--- src/rtl/rv_pkg.sv ---
// Shared RV32I pipeline definitions: ALU/branch/forward codes, EX/MEM payload
// and the multiply/divide state encoding.
package rv_pkg;

   localparam int unsigned XLEN_W   = 32;
   localparam int unsigned REG_W    = 5;
   localparam int unsigned MD_CNT_W = 5;

   typedef enum logic [3:0] {
      ALU_ADD   = 4'b0000, ALU_SUB  = 4'b0001, ALU_AND  = 4'b0010, ALU_OR   = 4'b0011,
      ALU_XOR   = 4'b0100, ALU_SLT  = 4'b0101, ALU_SLTU = 4'b0110, ALU_SLL  = 4'b0111,
      ALU_SRL   = 4'b1000, ALU_SRA  = 4'b1001, ALU_LUI  = 4'b1010, ALU_AUIPC = 4'b1011,
      ALU_JALR  = 4'b1100, ALU_MUL  = 4'b1101, ALU_DIV  = 4'b1110, ALU_REM  = 4'b1111
   } alu_op_e;

   typedef enum logic [2:0] {
      BR_EQ = 3'b000, BR_NE = 3'b001, BR_LT = 3'b100,
      BR_GE = 3'b101, BR_LTU = 3'b110, BR_GEU = 3'b111
   } br_op_e;

   typedef enum logic [1:0] {
      FWD_REG = 2'b00, FWD_WB = 2'b01, FWD_MEM = 2'b10
   } fwd_sel_e;

   typedef enum logic [1:0] {
      MD_IDLE = 2'b00, MD_RUN = 2'b01, MD_DONE = 2'b10
   } md_state_e;

   typedef struct packed {
      logic [XLEN_W-1:0] alu_result;
      logic [XLEN_W-1:0] write_data;
      logic [XLEN_W-1:0] pc_plus_4;
      logic [REG_W-1:0]  rd;
      logic              regwrite;
      logic              memwrite;
      logic [1:0]        result_src;
   } exmem_t;

   // Codes 1101..1111 are the multi-cycle multiply/divide group.
   function automatic logic is_muldiv(input logic [3:0] op);
      return op[3] & op[2] & (op[1] | op[0]);
   endfunction

endpackage

--- src/rtl/ex_stage_muldiv_iter.sv ---
// Iterative 32-step shift-add multiplier / restoring divider with signed fixup.
// Instantiated by ex_stage only when RV_MULDIV_EN is defined.
module muldiv_iter
   import rv_pkg::*;
(
   input  logic              clk,
   input  logic              reset,
   input  logic              i_start,
   input  logic [3:0]        i_op,
   input  logic [XLEN_W-1:0] i_a,
   input  logic [XLEN_W-1:0] i_b,
   output logic              o_busy_c,
   output logic              o_done_c,
   output logic [XLEN_W-1:0] o_result_c
);

   md_state_e             r_state, w_state_nxt;
   logic [MD_CNT_W-1:0]   r_cnt;
   logic                  r_is_mul, r_is_rem, r_neg_q, r_neg_r, r_b_zero;
   logic [XLEN_W-1:0]     r_a_orig, r_a, r_b, r_acc;
   logic                  w_load, w_step;
   logic [XLEN_W:0]       w_rem_sh, w_diff;
   logic [XLEN_W-1:0]     w_abs_a, w_abs_b, w_q, w_r;

   always_ff @(posedge clk or posedge reset) begin
      if (reset) r_state <= MD_IDLE;
      else       r_state <= w_state_nxt;
   end

   always_comb begin
      w_state_nxt = r_state;
      o_busy_c    = 1'b0;
      o_done_c    = 1'b0;
      w_load      = 1'b0;
      w_step      = 1'b0;
      case (r_state)
         MD_IDLE: if (i_start) begin
            o_busy_c    = 1'b1;
            w_load      = 1'b1;
            w_state_nxt = MD_RUN;
         end
         MD_RUN: begin
            o_busy_c = 1'b1;
            w_step   = 1'b1;
            if (r_cnt == '0) w_state_nxt = MD_DONE;
         end
         MD_DONE: begin
            o_done_c    = 1'b1;
            w_state_nxt = MD_IDLE;
         end
         default: w_state_nxt = MD_IDLE;
      endcase
      // An abandoned operation must release the pipeline while reset is held.
      if (reset) o_busy_c = 1'b0;
   end

   assign w_abs_a  = i_a[XLEN_W-1] ? -i_a : i_a;
   assign w_abs_b  = i_b[XLEN_W-1] ? -i_b : i_b;
   assign w_rem_sh = {r_acc, r_a[XLEN_W-1]};
   assign w_diff   = w_rem_sh - {1'b0, r_b};

   // Multiply: r_a multiplier, r_b shifted multiplicand, r_acc product.
   // Divide:   r_a dividend shifting into quotient, r_b divisor, r_acc remainder.
   always_ff @(posedge clk or posedge reset) begin
      if (reset) begin
         r_cnt    <= '0;
         r_is_mul <= 1'b0;
         r_is_rem <= 1'b0;
         r_neg_q  <= 1'b0;
         r_neg_r  <= 1'b0;
         r_b_zero <= 1'b0;
         r_a_orig <= '0;
         r_a      <= '0;
         r_b      <= '0;
         r_acc    <= '0;
      end else if (w_load) begin
         r_cnt    <= MD_CNT_W'(31);
         r_is_mul <= (i_op == ALU_MUL);
         r_is_rem <= (i_op == ALU_REM);
         r_neg_q  <= i_a[XLEN_W-1] ^ i_b[XLEN_W-1];
         r_neg_r  <= i_a[XLEN_W-1];
         r_b_zero <= (i_b == '0);
         r_a_orig <= i_a;
         r_a      <= (i_op == ALU_MUL) ? i_a : w_abs_a;
         r_b      <= (i_op == ALU_MUL) ? i_b : w_abs_b;
         r_acc    <= '0;
      end else if (w_step) begin
         r_cnt <= r_cnt - MD_CNT_W'(1);
         if (r_is_mul) begin
            if (r_a[0]) r_acc <= r_acc + r_b;
            r_b <= {r_b[XLEN_W-2:0], 1'b0};
            r_a <= {1'b0, r_a[XLEN_W-1:1]};
         end else if (!w_diff[XLEN_W]) begin
            r_acc <= w_diff[XLEN_W-1:0];
            r_a   <= {r_a[XLEN_W-2:0], 1'b1};
         end else begin
            r_acc <= w_rem_sh[XLEN_W-1:0];
            r_a   <= {r_a[XLEN_W-2:0], 1'b0};
         end
      end
   end

   assign w_q = r_neg_q ? -r_a   : r_a;
   assign w_r = r_neg_r ? -r_acc : r_acc;

   always_comb begin
      o_result_c = w_q;
      if (r_is_mul)      o_result_c = r_acc;
      else if (r_b_zero) o_result_c = r_is_rem ? r_a_orig : '1;
      else if (r_is_rem) o_result_c = w_r;
   end

endmodule

--- src/rtl/ex_stage.sv ---
// RV32I execute stage: forwarding, ALU, branch resolution and EX/MEM register.
// Define RV_MULDIV_EN to build in the iterative multiply/divide unit.
module ex_stage
   import rv_pkg::*;
#(
   parameter int unsigned XLEN = 32
) (
   input  logic              clk,
   input  logic              reset,
   input  logic [XLEN-1:0]   rs1_data_e,
   input  logic [XLEN-1:0]   rs2_data_e,
   input  logic [XLEN-1:0]   imm_e,
   input  logic [XLEN-1:0]   pc_e,
   input  logic [XLEN-1:0]   pc_plus_4_e,
   input  logic [4:0]        rd_e,
   input  logic              regwrite_e,
   input  logic              memwrite_e,
   input  logic              jump_e,
   input  logic              branch_e,
   input  logic              alu_src_e,
   input  logic [1:0]        result_src_e,
   input  logic [3:0]        alu_control_e,
   input  logic [2:0]        branch_control_e,
   input  logic [1:0]        forward_a_e,
   input  logic [1:0]        forward_b_e,
   input  logic [XLEN-1:0]   alu_result_fwd_m,
   input  logic [XLEN-1:0]   result_fwd_w,
   output logic              pc_src_e,
   output logic [XLEN-1:0]   pc_target_e,
   output logic              busy_e,
   output logic [XLEN-1:0]   alu_result_m,
   output logic [XLEN-1:0]   write_data_m,
   output logic [XLEN-1:0]   pc_plus_4_m,
   output logic [4:0]        rd_m,
   output logic              regwrite_m,
   output logic              memwrite_m,
   output logic [1:0]        result_src_m
);

   logic [XLEN-1:0] w_srca, w_wdata, w_srcb, w_alu_result;
   logic [XLEN-1:0] w_md_result;
   logic            w_md_busy, w_md_done, w_taken;
   exmem_t          w_exmem, r_exmem;

   always_comb begin
      case (forward_a_e)
         FWD_WB:  w_srca = result_fwd_w;
         FWD_MEM: w_srca = alu_result_fwd_m;
         default: w_srca = rs1_data_e;
      endcase
      case (forward_b_e)
         FWD_WB:  w_wdata = result_fwd_w;
         FWD_MEM: w_wdata = alu_result_fwd_m;
         default: w_wdata = rs2_data_e;
      endcase
   end

   assign w_srcb = alu_src_e ? imm_e : w_wdata;

`ifdef RV_MULDIV_EN
   muldiv_iter u_muldiv (
      .clk        (clk),
      .reset      (reset),
      .i_start    (is_muldiv(alu_control_e)),
      .i_op       (alu_control_e),
      .i_a        (w_srca),
      .i_b        (w_srcb),
      .o_busy_c   (w_md_busy),
      .o_done_c   (w_md_done),
      .o_result_c (w_md_result)
   );
`else
   assign w_md_busy   = 1'b0;
   assign w_md_done   = 1'b0;
   assign w_md_result = '0;
`endif

   assign busy_e = w_md_busy;

   always_comb begin
      w_alu_result = '0;
      case (alu_control_e)
         ALU_ADD:   w_alu_result = w_srca + w_srcb;
         ALU_SUB:   w_alu_result = w_srca - w_srcb;
         ALU_AND:   w_alu_result = w_srca & w_srcb;
         ALU_OR:    w_alu_result = w_srca | w_srcb;
         ALU_XOR:   w_alu_result = w_srca ^ w_srcb;
         ALU_SLT:   w_alu_result = XLEN'($signed(w_srca) < $signed(w_srcb));
         ALU_SLTU:  w_alu_result = XLEN'(w_srca < w_srcb);
         ALU_SLL:   w_alu_result = w_srca << w_srcb[4:0];
         ALU_SRL:   w_alu_result = w_srca >> w_srcb[4:0];
         ALU_SRA:   w_alu_result = XLEN'($signed(w_srca) >>> w_srcb[4:0]);
         ALU_LUI:   w_alu_result = w_srcb;
         ALU_AUIPC: w_alu_result = pc_e + imm_e;
         ALU_JALR:  w_alu_result = w_srca + w_srcb;
         ALU_MUL, ALU_DIV, ALU_REM:
                    w_alu_result = w_md_done ? w_md_result : '0;
         default:   w_alu_result = '0;
      endcase
   end

   always_comb begin
      case (branch_control_e)
         BR_EQ:   w_taken = (w_srca == w_wdata);
         BR_NE:   w_taken = (w_srca != w_wdata);
         BR_LT:   w_taken = ($signed(w_srca) <  $signed(w_wdata));
         BR_GE:   w_taken = ($signed(w_srca) >= $signed(w_wdata));
         BR_LTU:  w_taken = (w_srca <  w_wdata);
         BR_GEU:  w_taken = (w_srca >= w_wdata);
         default: w_taken = 1'b0;
      endcase
   end

   assign pc_src_e    = jump_e | (branch_e & w_taken);
   assign pc_target_e = (alu_control_e == ALU_JALR) ? ((w_srca + imm_e) & ~XLEN'(1))
                                                    : (pc_e + imm_e);

   // A running multi-cycle op is held in EX, so downstream sees bubbles until DONE.
   always_comb begin
      w_exmem = '0;
      if (!w_md_busy) begin
         w_exmem.alu_result = w_alu_result;
         w_exmem.write_data = w_wdata;
         w_exmem.pc_plus_4  = pc_plus_4_e;
         w_exmem.rd         = rd_e;
         w_exmem.regwrite   = regwrite_e;
         w_exmem.memwrite   = memwrite_e;
         w_exmem.result_src = result_src_e;
      end
   end

   always_ff @(posedge clk or posedge reset) begin
      if (reset) r_exmem <= '0;
      else       r_exmem <= w_exmem;
   end

   assign alu_result_m = r_exmem.alu_result;
   assign write_data_m = r_exmem.write_data;
   assign pc_plus_4_m  = r_exmem.pc_plus_4;
   assign rd_m         = r_exmem.rd;
   assign regwrite_m   = r_exmem.regwrite;
   assign memwrite_m   = r_exmem.memwrite;
   assign result_src_m = r_exmem.result_src;

endmodule

--- config.mk ---
export PLATFORM = ihp-sg13g2
export DESIGN_NAME = ex_stage
export DESIGN_NICKNAME = d
export VERILOG_FILES = /design/src/rtl/rv_pkg.sv /design/src/rtl/ex_stage_muldiv_iter.sv /design/src/rtl/ex_stage.sv
export SDC_FILE = /design/constraint.sdc
export NUM_CORES = 1
export LEC_CHECK = 0
export ABC_AREA = 1
export ABC_CLOCK_PERIOD_IN_PS = 5800
export BUFFER_PORTS_ARGS = -buffer_cell sg13g2_buf_4
export CORE_MARGIN = 24
export CORE_UTILIZATION = 45
export DETAILED_ROUTE_END_ITERATION = 6
export GPL_TIMING_DRIVEN = 0
export PLACE_DENSITY = 0.67
export RECOVER_POWER = 100
export REMOVE_ABC_BUFFERS = 1
export SLEW_MARGIN = 20
export SYNTH_ARGS = -nofsm -noshare
export SYNTH_HDL_FRONTEND = slang
export SYNTH_SLANG_ARGS = --single-unit
--- constraint.sdc ---
create_clock -name clk -period 5.8 [get_ports clk]
set_input_delay 0.87 -clock clk [delete_from_list [all_inputs] [get_ports clk]]
set_output_delay 0.87 -clock clk [all_outputs]
set_load 0.02 [all_outputs]
# Word-level counts from Yosys, hierarchy flattened
# Cells that the tools add are included.
# word_totals
out_inout_bits	139
in_bits	249
register_bits	105
# op_classes
n_reduce_logical	4
n_mux	6
addsub	4
n_lt_le_gt_ge	6
n_bitwise	5
shift	3
n_eq_ne	26
# ops
op	n
32-bit case mux with 13 select lines	1
32-bit less-than comparator	4
32-bit case mux with 2 select lines	2
32-bit adder	3
32-bit >= comparator	2
32-bit two-way mux	2
32-bit bitwise AND	1
32-bit == test	1
4-bit == test (second input constant)	8
32-bit inequality test	1
32-bit bitwise OR	1
32-bit by 5-bit left shift with 32-bit output	1
32-bit by 5-bit right shift with 32-bit output	1
32-bit by 5-bit >>> shifter with 32-bit output	1
32-bit subtractor	1
32-bit bitwise XOR	1
4-bit by 3-bit == test with 1-bit output (second input constant)	4
3-bit == test (second input constant)	4
4-bit by 2-bit == test with 1-bit output (second input constant)	2
1-bit case mux with 6 select lines	1
2-bit by 1-bit == test with 1-bit output (second input constant)	2
2-bit == test (second input constant)	2
4-bit by 1-bit == test with 1-bit output (second input constant)	1
4-bit zero test	1
6 further kinds	6

# Longest topological paths before layout
# Gate-level depths: netlist (run 1).
# depth
depth_word	6
mapped_depth	49

# Least setup slack after synthesis (run 1)
# Ideal clock, no wire load.
# synth_timing
kind	input port to output port
from	in forward_a_e[1]
to	out pc_target_e[29]
stages	38
slack_ns	1.328
path_buffers	2
t_arrival_ns	3.602
t_required_ns	4.930
path_cell_list	inv_4 nand2_2 nand2_2 buf_8 nor2b_2 nand2b_2 buf_8 nand2_2 nand2_2 nand3_1 nand2_2 nand3_1 nand2_2 nand3_1 nand2_2 nand3_1 nand2_2 nand3_1 [... 2 more ...] nand2_2 nand3_1 nand2_2 nand3_1 nand2_2 nand3_1 nand2_2 nand3_1 nand2_2 nand3_1 nand2_2 nand3_1 nand2_2 nand3_1 nand2_2 nand2_1 xnor2_1 a21oi_1
# synth_via
elab_chain_len	4
# synth_lines
item	line	text
from (decl)	ex_stage.sv:24	input logic [1:0] forward_a_e,
2-bit == test / 2-bit by 1-bit == test with 1-bit output (equally long branches)	ex_stage.sv:46	case (forward_a_e)
32-bit case mux with 2 select lines (*)	ex_stage.sv:46	
32-bit adder (*)	ex_stage.sv:115	assign pc_target_e = (alu_control_e == ALU_JALR) ? ((w_srca + imm_e) & ~XLEN'(1))
32-bit two-way mux (*)	ex_stage.sv:115	
to (decl)	ex_stage.sv:29	output logic [XLEN-1:0] pc_target_e,
# Every way passes the cells marked *; elsewhere a longest branch is shown, timed or not.

# Final worst setup path (run 1)
# layout_timing
from	in alu_src_e
to	reg r_exmem (netlist bit alu_result_m[31])
# layout_via
elab_chain_len	3
# layout_lines
item	line	text
from (decl)	ex_stage.sv:20	input logic alu_src_e,
32-bit two-way mux (*)	ex_stage.sv:58	assign w_srcb = alu_src_e ? imm_e : w_wdata;
32-bit subtractor, or another cell as far along	ex_stage.sv:84	ALU_SUB: w_alu_result = w_srca - w_srcb;
32-bit case mux with 13 select lines (*)	ex_stage.sv:82	case (alu_control_e)
named net w_alu_result[31]	ex_stage.sv:40	logic [XLEN-1:0] w_srca, w_wdata, w_srcb, w_alu_result;
to (signal assigned)	ex_stage.sv:134	else r_exmem <= w_exmem;
to (decl)	ex_stage.sv:43	exmem_t w_exmem, r_exmem;
# Mark *: on every way through the listed nets, which the timed path passes. The rest lies on a longest branch.

==> metrics.md, run 1 <==
| Metric | Value |
|---|---|
| Status | `finished, violations left` |
| Failing checks | `fanout limit` |
| Worst setup margin | `0.293 ns` |
| Cts hold-fix bufs | `0` |
| TritonRoute pass-1 iters | `5` |
| GRT Total Usage | `15.5%` |
| Cell internal pwr | `1.95 mW` |
| Worst Setup Path Type | `in2reg` |
| Max-fanout violation count | `1` |
| Main combinational cell family by area after synthesis | `simple AND/OR/NAND/NOR gates` |
| Drt drc | `0` |
| Initial antenna violation count | `0` |
| Hold WC Path Type | `in2reg` |
| Complex-gate fraction of the synthesized area | `20.9%` |
| Die Area | `89900 sq um` |
| Worst setup path startpoint | `alu_src_e` |
| CP arrival | `5.70 ns` |
| DR vias/cell | `6.62` |
| Largest net degree at the start of global routing | `17` |
| Most frequent cells in the layout | `nand2_1 (544), nor2_1 (406), inv_1 (309)` |
| Max-cap violation count | `0` |
| Vias in the first global route | `20000` |
| GP Congestion | `0.623` |
| Sequential Power Share | `33.9%` |
| Total Power | `3.16 mW` |
| Yosys Warn Count | `1` |
| Post-synthesis instance total | `2826` |
| Crit-path max cell delay | `0.24 ns` |
| Setup crit end | `alu_result_m[31]$_DFF_PP0_` |
| Critical path fanouts, max | `8` |
| Clock Sinks | `105` |
| Leakage | `1890 nW` |
| Seq/Total Area, Yosys | `18.0%` |
| First-pass GRT wire length | `155000 microns` |
| Max IR drop VDD | `4.78 mV` |
| CP Data Required Time | `5.99 ns` |
| Final Hold Fails | `0` |
| Initial Util | `46.2%` |
| CTS H-tree lvls | `4` |
| Cell mode on critical path | `nand2_1` |
| CP Launch Type | `primary input` |
| WL Metal4 | `13300 microns` |
| Hold slack | `0.763 ns` |
| Slew headroom | `78.0%` |
| Post-DP HPWL | `94800 microns` |
| Grt total ovfl | `0` |
| Critical Path End Type | `flop` |
| Syn Area/Cell | `10.1 sq um` |
| Area growth, synth to finish | `18.1%` |
| Routed WL per cell | `33.6 microns` |
| Fin nets | `3514` |
| Xor and xnor area share after synthesis | `1.42%` |
| Initial DRC count | `2064` |
| Worst hold stages | `1` |
| Most common cell after layout, fill and taps aside | `nand2_1` |
| CTS tree | `built` |
| Final setup viols | `0` |
| Share of post-route cells with drive strength above 1 | `12.9%` |
| Synthesized area | `28500 sq um` |
| Row count | `65` |
| Crit path time final | `5.51 ns` |
| Mux share of post-synthesis cell area | `0.381%` |
| CTS clk-pin slew, worst paths | `0.03 ns` |
| Post-synthesis simple-gate area fraction | `45.8%` |
| Fin crit share | `94.9%` |
| Width of the die | `300 microns` |
| DP Cell Count | `3243` |
| Setup TNS | `0 ns` |
| Peak Freq | `182 MHz` |
| Root Buffer | `buf_8` |
| Synth cell types | `39` |
| Slowest CP cell | `buf_1` |
| Layout Cells excl Fill | `3270` |
| Routed Metal2 length | `45000 microns` |
| Slew @ Worst Pin | `0.552 ns` |
| Psw | `1.20 mW` |
| Core outline area | `61800 sq um` |
| Combinational share of power | `44.6%` |
| Fin. max-slew vios | `0` |
| Via count | `21600` |
| Drt total wl | `110000 microns` |
| Yosys reg bits | `105` |
| Die Y | `300 microns` |
| Number of buffers created by CTS | `17` |
| Fin util | `54.6%` |
| # Taps | `0` |
| IO Count | `388` |
| Area of placed instances | `33700 sq um` |
| WL Metal3 | `49800 microns` |
| Final Cell Area | `33700 sq um` |
| Clock group share of total power | `21.5%` |
| Routed Antenna Nets | `0` |
| Antenna cell count | `0` |
| Pwr/cell area | `93.6 nW/um^2` |
| Port bufs | `386` |
| Post-Place Setup Slack | `-0.256 ns` |
| Longest Clk Path Bufs | `2` |
| Sw Ratio | `38.0%` |
[worst max-delay path, delay by kind of cell]
family                 cells  cell delay [ns]
AOI/OAI and AO/OA          4             0.41
buffers and inverters     11             1.78
and+or+nand+nor           37             2.62
[cells by family (layout without fill, tap and decap cells)]
| logic type | count (synthesis) | in the layout |
|---|---|---|
| AOI/OAI and AO/OA | 596 | 596 |
| xor gates and xnor gates | 28 | 28 |
| buffers and inverters | 504 | 948 |
| muxes | 6 | 6 |
| DFF | 105 | 105 |
| and+or+nand+nor | 1586 | 1586 |
| other | 1 | 1 |
[power by group through the flow]
| stage | Combinational [mW] | Clock (mW) | Sequential, mW |
|---|---|---|---|
| 6_report | 1.41 | 0.678 | 1.07 |
| 5_1_grt | 1.52 | 0.715 | 1.07 |
| 4_1_cts | 1.43 | 0.686 | 1.08 |
| 3_5_place_dp | 1.42 | 0 | 1.08 |
| 3_3_place_gp | 1.36 | 0 | 1.09 |
| 2_1_floorplan | 0.782 | 0 | 1.13 |
[cell type report]
type / count / area (sq um)
Sequential cell: 105 / 5140
Fill cell: 3899 / 28100
Timing Repair Buffer: 586 / 6270
Clock buffer: 17 / 749
Multi-Input combinational cell: 2216 / 19600
Clock inverter: 7 / 38.1
Inverter: 338 / 1960
Tie cell: 1 / 7.26
[cell usage after synthesis]
cell	n	area share, %
buf_8	25	2.1
buf_2	8	0.25
a22oi_1	83	3.2
buf_1	113	2.9
xor2_1	9	0.46
a21o_2	1	0.051
nand3b_1	13	0.58
nor4_1	18	0.69
dfrbpq_1	105	18
a21oi_2	5	0.25
and3_1	2	0.089
a21o_1	19	0.85
inv_4	7	0.27
nand2_2	84	3.2
a21oi_1	200	6.4
nand4_1	31	1.2
nor2_2	25	0.95
tielo	1	0.025
inv_1	302	5.8
nor3_1	23	0.73
nand2b_2	1	0.051
buf_4	16	0.81
and2_1	21	0.67
or2_2	1	0.038
inv_2	26	0.66
nor2b_2	8	0.36
nand2b_1	74	2.4
xnor2_1	19	0.97
nand3_1	195	6.2
inv_8	3	0.19
nor2_1	405	10
or2_1	1	0.032
mux2_1	6	0.38
nand2_1	544	14
nor2b_1	137	4.4
a221oi_1	55	2.8
nor3_2	3	0.17
buf_16	4	0.64
o21ai_1	233	7.4
[how the worst min path moves through the flow]
stage | from | endpoint | slack [ns]
floorplan | memwrite_e | memwrite_m$_DFF_PP0_ | 0.90
finish | pc_plus_4_e[4] | pc_plus_4_m[4]$_DFF_PP0_ | 0.76
global route | pc_plus_4_e[26] | pc_plus_4_m[26]$_DFF_PP0_ | 0.70
detailed placement | pc_plus_4_e[12] | pc_plus_4_m[12]$_DFF_PP0_ | 0.96
global placement | pc_plus_4_e[7] | pc_plus_4_m[7]$_DFF_PP0_ | 0.96
CTS | pc_plus_4_e[26] | pc_plus_4_m[26]$_DFF_PP0_ | 0.58
[flip-flops by register name, indices dropped and copies added, names as in the netlist]
name and flops:
memwrite_m 1, regwrite_m 1, result_src_m 2, write_data_m 32, pc_plus_4_m 32, rd_m 5, alu_result_m 32
[what timing repair did]
| action | in CTS | in global routing |
|---|---|---|
| gates resized for setup | 2 | 6 |
| pin swaps | 0 | 4 |
| setup buffers | 0 | 7 |
| endpoints found under the setup margin | 3 | 12 |
| cloned | 0 | 0 |
[routing by layer]
metal | part of all wire, % | vias to the layer above | GRT usage [%]
Metal5 | 1.5 | - | 0.444
Metal4 | 12 | 106 | 2.43
Metal1 | - | 10200 | -
Metal2 | 41 | 9806 | 35.0
Metal3 | 45 | 1568 | 25.4
(Power assumes the default switching activity.)
==> run 2, diff against run 1 <==
- MAX_ROUTING_LAYER: default -> Metal4
- PLACE_DENSITY: 0.67 -> 0.69
==> run 2 against run 1 <==
  * The run still ends with fanout limit unresolved
  * Power hardly changed
  * Global-route usage rose by 5.7 points
  * Combinational power is essentially flat
  * Hold slack got worse by 0.0019 ns
  * Largest cell class unchanged
==> metrics.md, run 2 (synthesized netlist as in run 1, its figures left out) <==
| Metric | Value |
|---|---|
| Via count | `21600` |
| Longest Clk Path Bufs | `2` |
| Most frequent cells in the layout | `nand2_1 (544), nor2_1 (407), inv_1 (310)` |
| Slowest CP cell | `nand3_1` |
| Largest net degree at the start of global routing | `17` |
| Width of the die | `300 microns` |
| Initial antenna violation count | `0` |
| Final setup viols | `0` |
| Cts hold-fix bufs | `0` |
| Clock Sinks | `105` |
| FF+latch area | `5140 sq um` |
| Slew headroom | `74.3%` |
| Routed WL per cell | `33.2 microns` |
| Routed Antenna Nets | `0` |
| IO Count | `388` |
| Area of placed instances | `33700 sq um` |
| Drt drc | `0` |
| Grt total ovfl | `0` |
| Fill cell instance count of the final layout | `3899` |
| Status | `finished, violations left` |
| Max-cap violation count | `0` |
| Share of post-route cells with drive strength above 1 | `12.5%` |
| Fin. max-slew vios | `0` |
| Max IR drop VDD | `3.02 mV` |
| Antenna cell count | `0` |
| Pwr/cell area | `93.8 nW/um^2` |
| GRT Total Usage | `21.2%` |
| Family with the most delay on the worst path | `simple AND/OR/NAND/NOR gates` |
| Core outline area | `61800 sq um` |
| Number of buffers created by CTS | `17` |
| Die Area | `89900 sq um` |
| Final Cell Area | `33600 sq um` |
| Leakage | `1900 nW` |
| Layout Cells excl Fill | `3267` |
| GP Congestion | `0.797` |
| First-pass GRT wire length | `155000 microns` |
| Root Buffer | `buf_8` |
| CP arrival | `4.60 ns` |
| # Taps | `0` |
| TritonRoute pass-1 iters | `5` |
| DP Cell Count | `3243` |
| Vias in the first global route | `20200` |
| Crit path time final | `5.47 ns` |
| Post-DP HPWL | `93400 microns` |
| Die Y | `300 microns` |
| Critical path fanouts, max | `8` |
| Worst Path Buf+Inv | `9` |
| Row count | `65` |
| Critical Path End Type | `output port` |
| Worst Setup Path Type | `in2out` |
| Failing checks | `fanout limit` |
| CTS H-tree lvls | `4` |
| Hold WC Path Type | `in2reg` |
| CP Launch Type | `primary input` |
| Final Hold Fails | `0` |
| Slew @ Worst Pin | `0.644 ns` |
| Drt total wl | `109000 microns` |
| Fin util | `54.4%` |
| CP Data Required Time | `4.93 ns` |
| Crit-path max cell delay | `0.45 ns` |
| Fin nets | `3511` |
| CTS tree | `built` |
| Area growth, synth to finish | `17.7%` |
| Port bufs | `386` |
| CTS clk-pin slew, worst paths | `0.03 ns` |
| Multi-input gate area | `19500 sq um` |
| Total Power | `3.15 mW` |
| Fin crit share | `94.3%` |
| Peak Freq | `183 MHz` |
| Initial DRC count | `2160` |
| Most common cell after layout, fill and taps aside | `nand2_1` |
| Initial Util | `46.2%` |
| Max-fanout violation count | `1` |
| DR vias/cell | `6.62` |
==> run 2: path summary, 6_finish.rpt <==
check,end,startpoint,slack [ns],depth (start not counted)
max in group asynchronous,pc_plus_4_m[23]$_DFF_PP0_,reset,3.39,8
setup / recovery,pc_src_e,forward_a_e[0],0.33,25
min in group asynchronous,alu_result_m[18]$_DFF_PP0_,reset,1.46,4
hold / removal,pc_plus_4_m[30]$_DFF_PP0_,pc_plus_4_e[30],0.76,1
==> run 2: area by class of cell <==
cell class / instances / share of cell area (%)
repair buffers: 583 / 18.4
clock buffers: 17 / 2.23
multi-input cells: 2216 / 58.1
tie cells: 1 / 0.0216
flip-flops and latches: 105 / 15.3
inverters: 338 / 5.80
clock inverters: 7 / 0.113
==> run 2: per-layer routing <==
layer	up-vias	track usage, %	wire, microns
Metal1	10100	-	-
Metal2	9840	34.9	44000
Metal3	1648	25.9	51700
Metal4	0	1.72	12800
Metal5	-	-	0
==> run 2: timing repair <==
action                                  4_1_cts  5_1_grt
setup buffers                                 0        5
endpoints found under the setup margin        3       12
gates resized for setup                       3        7
pin swaps                                     0        4
==> run 2: through the flow <==
| step | setup slack (ns) | hold WS [ns] | setup TNS (ns) |
|---|---|---|---|
| after floorplan | 1.05 | 0.902 | 0 |
| final | 0.328 | 0.761 | 0 |
| after detailed placement | -0.169 | 0.962 | -0.273 |
| after CTS | 0.00292 | 0.594 | 0 |
| after global placement | -0.888 | 0.962 | -9.16 |
| after global routing | -0.00323 | 0.673 | -0.00419 |
==> run 2: power by group <==
group	switching [mW]	total (mW)	internal (mW)
clock network	0.263	0.683	0.419
logic	0.931	1.40	0.468
registers	0.0115	1.07	1.06
total	1.21	3.15	1.95
==> run 3, diff against run 2 <==
- ABC_CLOCK_PERIOD_IN_PS: 5800 -> 6100
- clock period: 5.8 -> 6.1 ns (I/O delays scaled with it)
==> run 3 against run 2 <==
  * The flow still finishes with violations (fanout limit)
  * First-iteration DRC count rose by 1.3%
  * Worst setup slack got worse by 0.045 ns
  * Core utilization fell by 0.082 points
  * Clock power fell by 4.5%
  * Hold slack improved by 0.044 ns
  * Power fell by 4.9%
  * Critical path type is now in2reg
  * Largest cell class unchanged
==> metrics.md, run 3 (synthesized netlist as in run 1, its figures left out) <==
| Metric | Value |
|---|---|
| Max-fanout violation count | `1` |
| Fin crit share | `95.4%` |
| IO Count | `388` |
| Max-cap violation count | `0` |
| Antenna cell count | `0` |
| Final Hold Fails | `0` |
| Port bufs | `386` |
| Row count | `65` |
| Root Buffer | `buf_8` |
| Initial antenna violation count | `0` |
| CP Data Required Time | `6.30 ns` |
| Worst Setup Path Type | `in2reg` |
| Final setup viols | `0` |
| Die Y | `300 microns` |
| Vias in the first global route | `20200` |
| CP Launch Type | `primary input` |
| Area growth, synth to finish | `17.6%` |
| Failing checks | `fanout limit` |
| GRT Total Usage | `21.2%` |
| Fin util | `54.3%` |
| Grt total ovfl | `0` |
| Drt total wl | `109000 microns` |
| Hold WC Path Type | `in2reg` |
| Fin nets | `3511` |
| Slew @ Worst Pin | `0.648 ns` |
| Setup repair after global routing missed its margin | `no` |
| Status | `finished, violations left` |
| Die Area | `89900 sq um` |
| Crit-path max cell delay | `0.37 ns` |
| CTS H-tree lvls | `4` |
| Post-Place Setup Slack | `0.0411 ns` |
| Slew headroom | `74.2%` |
| Routed Antenna Nets | `0` |
| Core outline area | `61800 sq um` |
| # Taps | `0` |
| Most frequent cells in the layout | `nand2_1 (555), nor2_1 (406), buf_1 (314)` |
| Initial DRC count | `2187` |
| Drt drc | `0` |
| Fill cell instance count of the final layout | `3901` |
| Cell mode on critical path | `nand2_1` |
| Slowest CP cell | `buf_1` |
| Number of buffers created by CTS | `17` |
| Pwr/cell area | `89.3 nW/um^2` |
| Peak Freq | `172 MHz` |
| Share of post-route cells with drive strength above 1 | `12.1%` |
| Initial Util | `46.2%` |
| Most common cell after layout, fill and taps aside | `nand2_1` |
| GP Congestion | `0.797` |
| Longest Clk Path Bufs | `2` |
| Largest net degree at the start of global routing | `17` |
| Hold slack | `0.805 ns` |
| Critical Path End Type | `flop` |
| Layout Cells excl Fill | `3267` |
| Max IR drop VDD | `2.96 mV` |
| Clock Sinks | `105` |
| Via count | `21600` |
| Width of the die | `300 microns` |
| Critical path fanouts, max | `8` |
| Area of placed instances | `33700 sq um` |
| TritonRoute pass-1 iters | `5` |
| Post-DP HPWL | `93400 microns` |
| Routed WL per cell | `33.3 microns` |
| Cts hold-fix bufs | `0` |
| DP Cell Count | `3243` |
| CP arrival | `6.01 ns` |
| Final Cell Area | `33600 sq um` |
| DR vias/cell | `6.61` |
| CTS clk-pin slew, worst paths | `0.03 ns` |
| Crit path time final | `5.82 ns` |
| First-pass GRT wire length | `155000 microns` |
| CTS tree | `built` |
| Fin. max-slew vios | `0` |
| Worst setup margin | `0.283 ns` |
| Leakage | `1900 nW` |
-- run 3: cell count changes in the layout (fill, tap and decap cells not counted), moves of 3 or more --
| cell | change |
|---|---|
| buf_2 | -3 |
| nand2_2 | -11 |
| buf_4 | -3 |
| buf_1 | +6 |
| nand2_1 | +11 |
-- run 3: final cells by class --
cell class,count,area [sq um],area share [%]
clock buffer,17,749,2.23
clock inverter,7,38.1,0.114
inverter,338,1960,5.85
multi-input combinational,2216,19500,58.1
sequential,105,5140,15.3
tie,1,7.26,0.0216
timing repair buffer,583,6170,18.4
-- run 3: per-stage QoR --
step | power (mW) | setup TNS (ns)
after floorplan | 1.82 | 0
final | 3.00 | 0
after global routing | 3.14 | 0
after CTS | 3.03 | 0
after global placement | 2.33 | -5.29
after detailed placement | 2.38 | 0
-- run 3: power breakdown --
part	total, mW	internal (mW)	switching, mW
Sequential	1.02	1.01	0.0109
Combinational	1.33	0.443	0.885
Clock	0.652	0.398	0.252
-- run 3: layer usage --
layer	vias up	wire (microns)	global-route usage, %
Metal5	-	0	-
Metal4	0	12600	1.72
Metal3	1537	51800	25.9
Metal2	9921	44300	34.9
Metal1	10200	-	-
-- run 3: critical path: cells and delay by family --
family / cells / cell delay, ns
buffers and inverters: 11 / 2.15
AND/OR/NAND/NOR: 36 / 2.55
AO/OA/AOI/OAI: 3 / 0.39
-- run 3: worst paths after layout --
kind                                 start                          to  slack [ns]  depth (start not counted)
min in group asynchronous            reset  alu_result_m[18]$_DFF_PP0_        1.50                          4
max in group asynchronous            reset   pc_plus_4_m[23]$_DFF_PP0_        3.66                          8
max                         forward_b_e[1]  alu_result_m[31]$_DFF_PP0_        0.28                         50
min                        pc_plus_4_e[30]   pc_plus_4_m[30]$_DFF_PP0_        0.81                          1
-- run 3: timing repair --
item	in CTS	in global routing
gates resized for setup	0	4
setup buffers	0	3
endpoints found under the hold margin	0	0
endpoints found under the setup margin	0	6
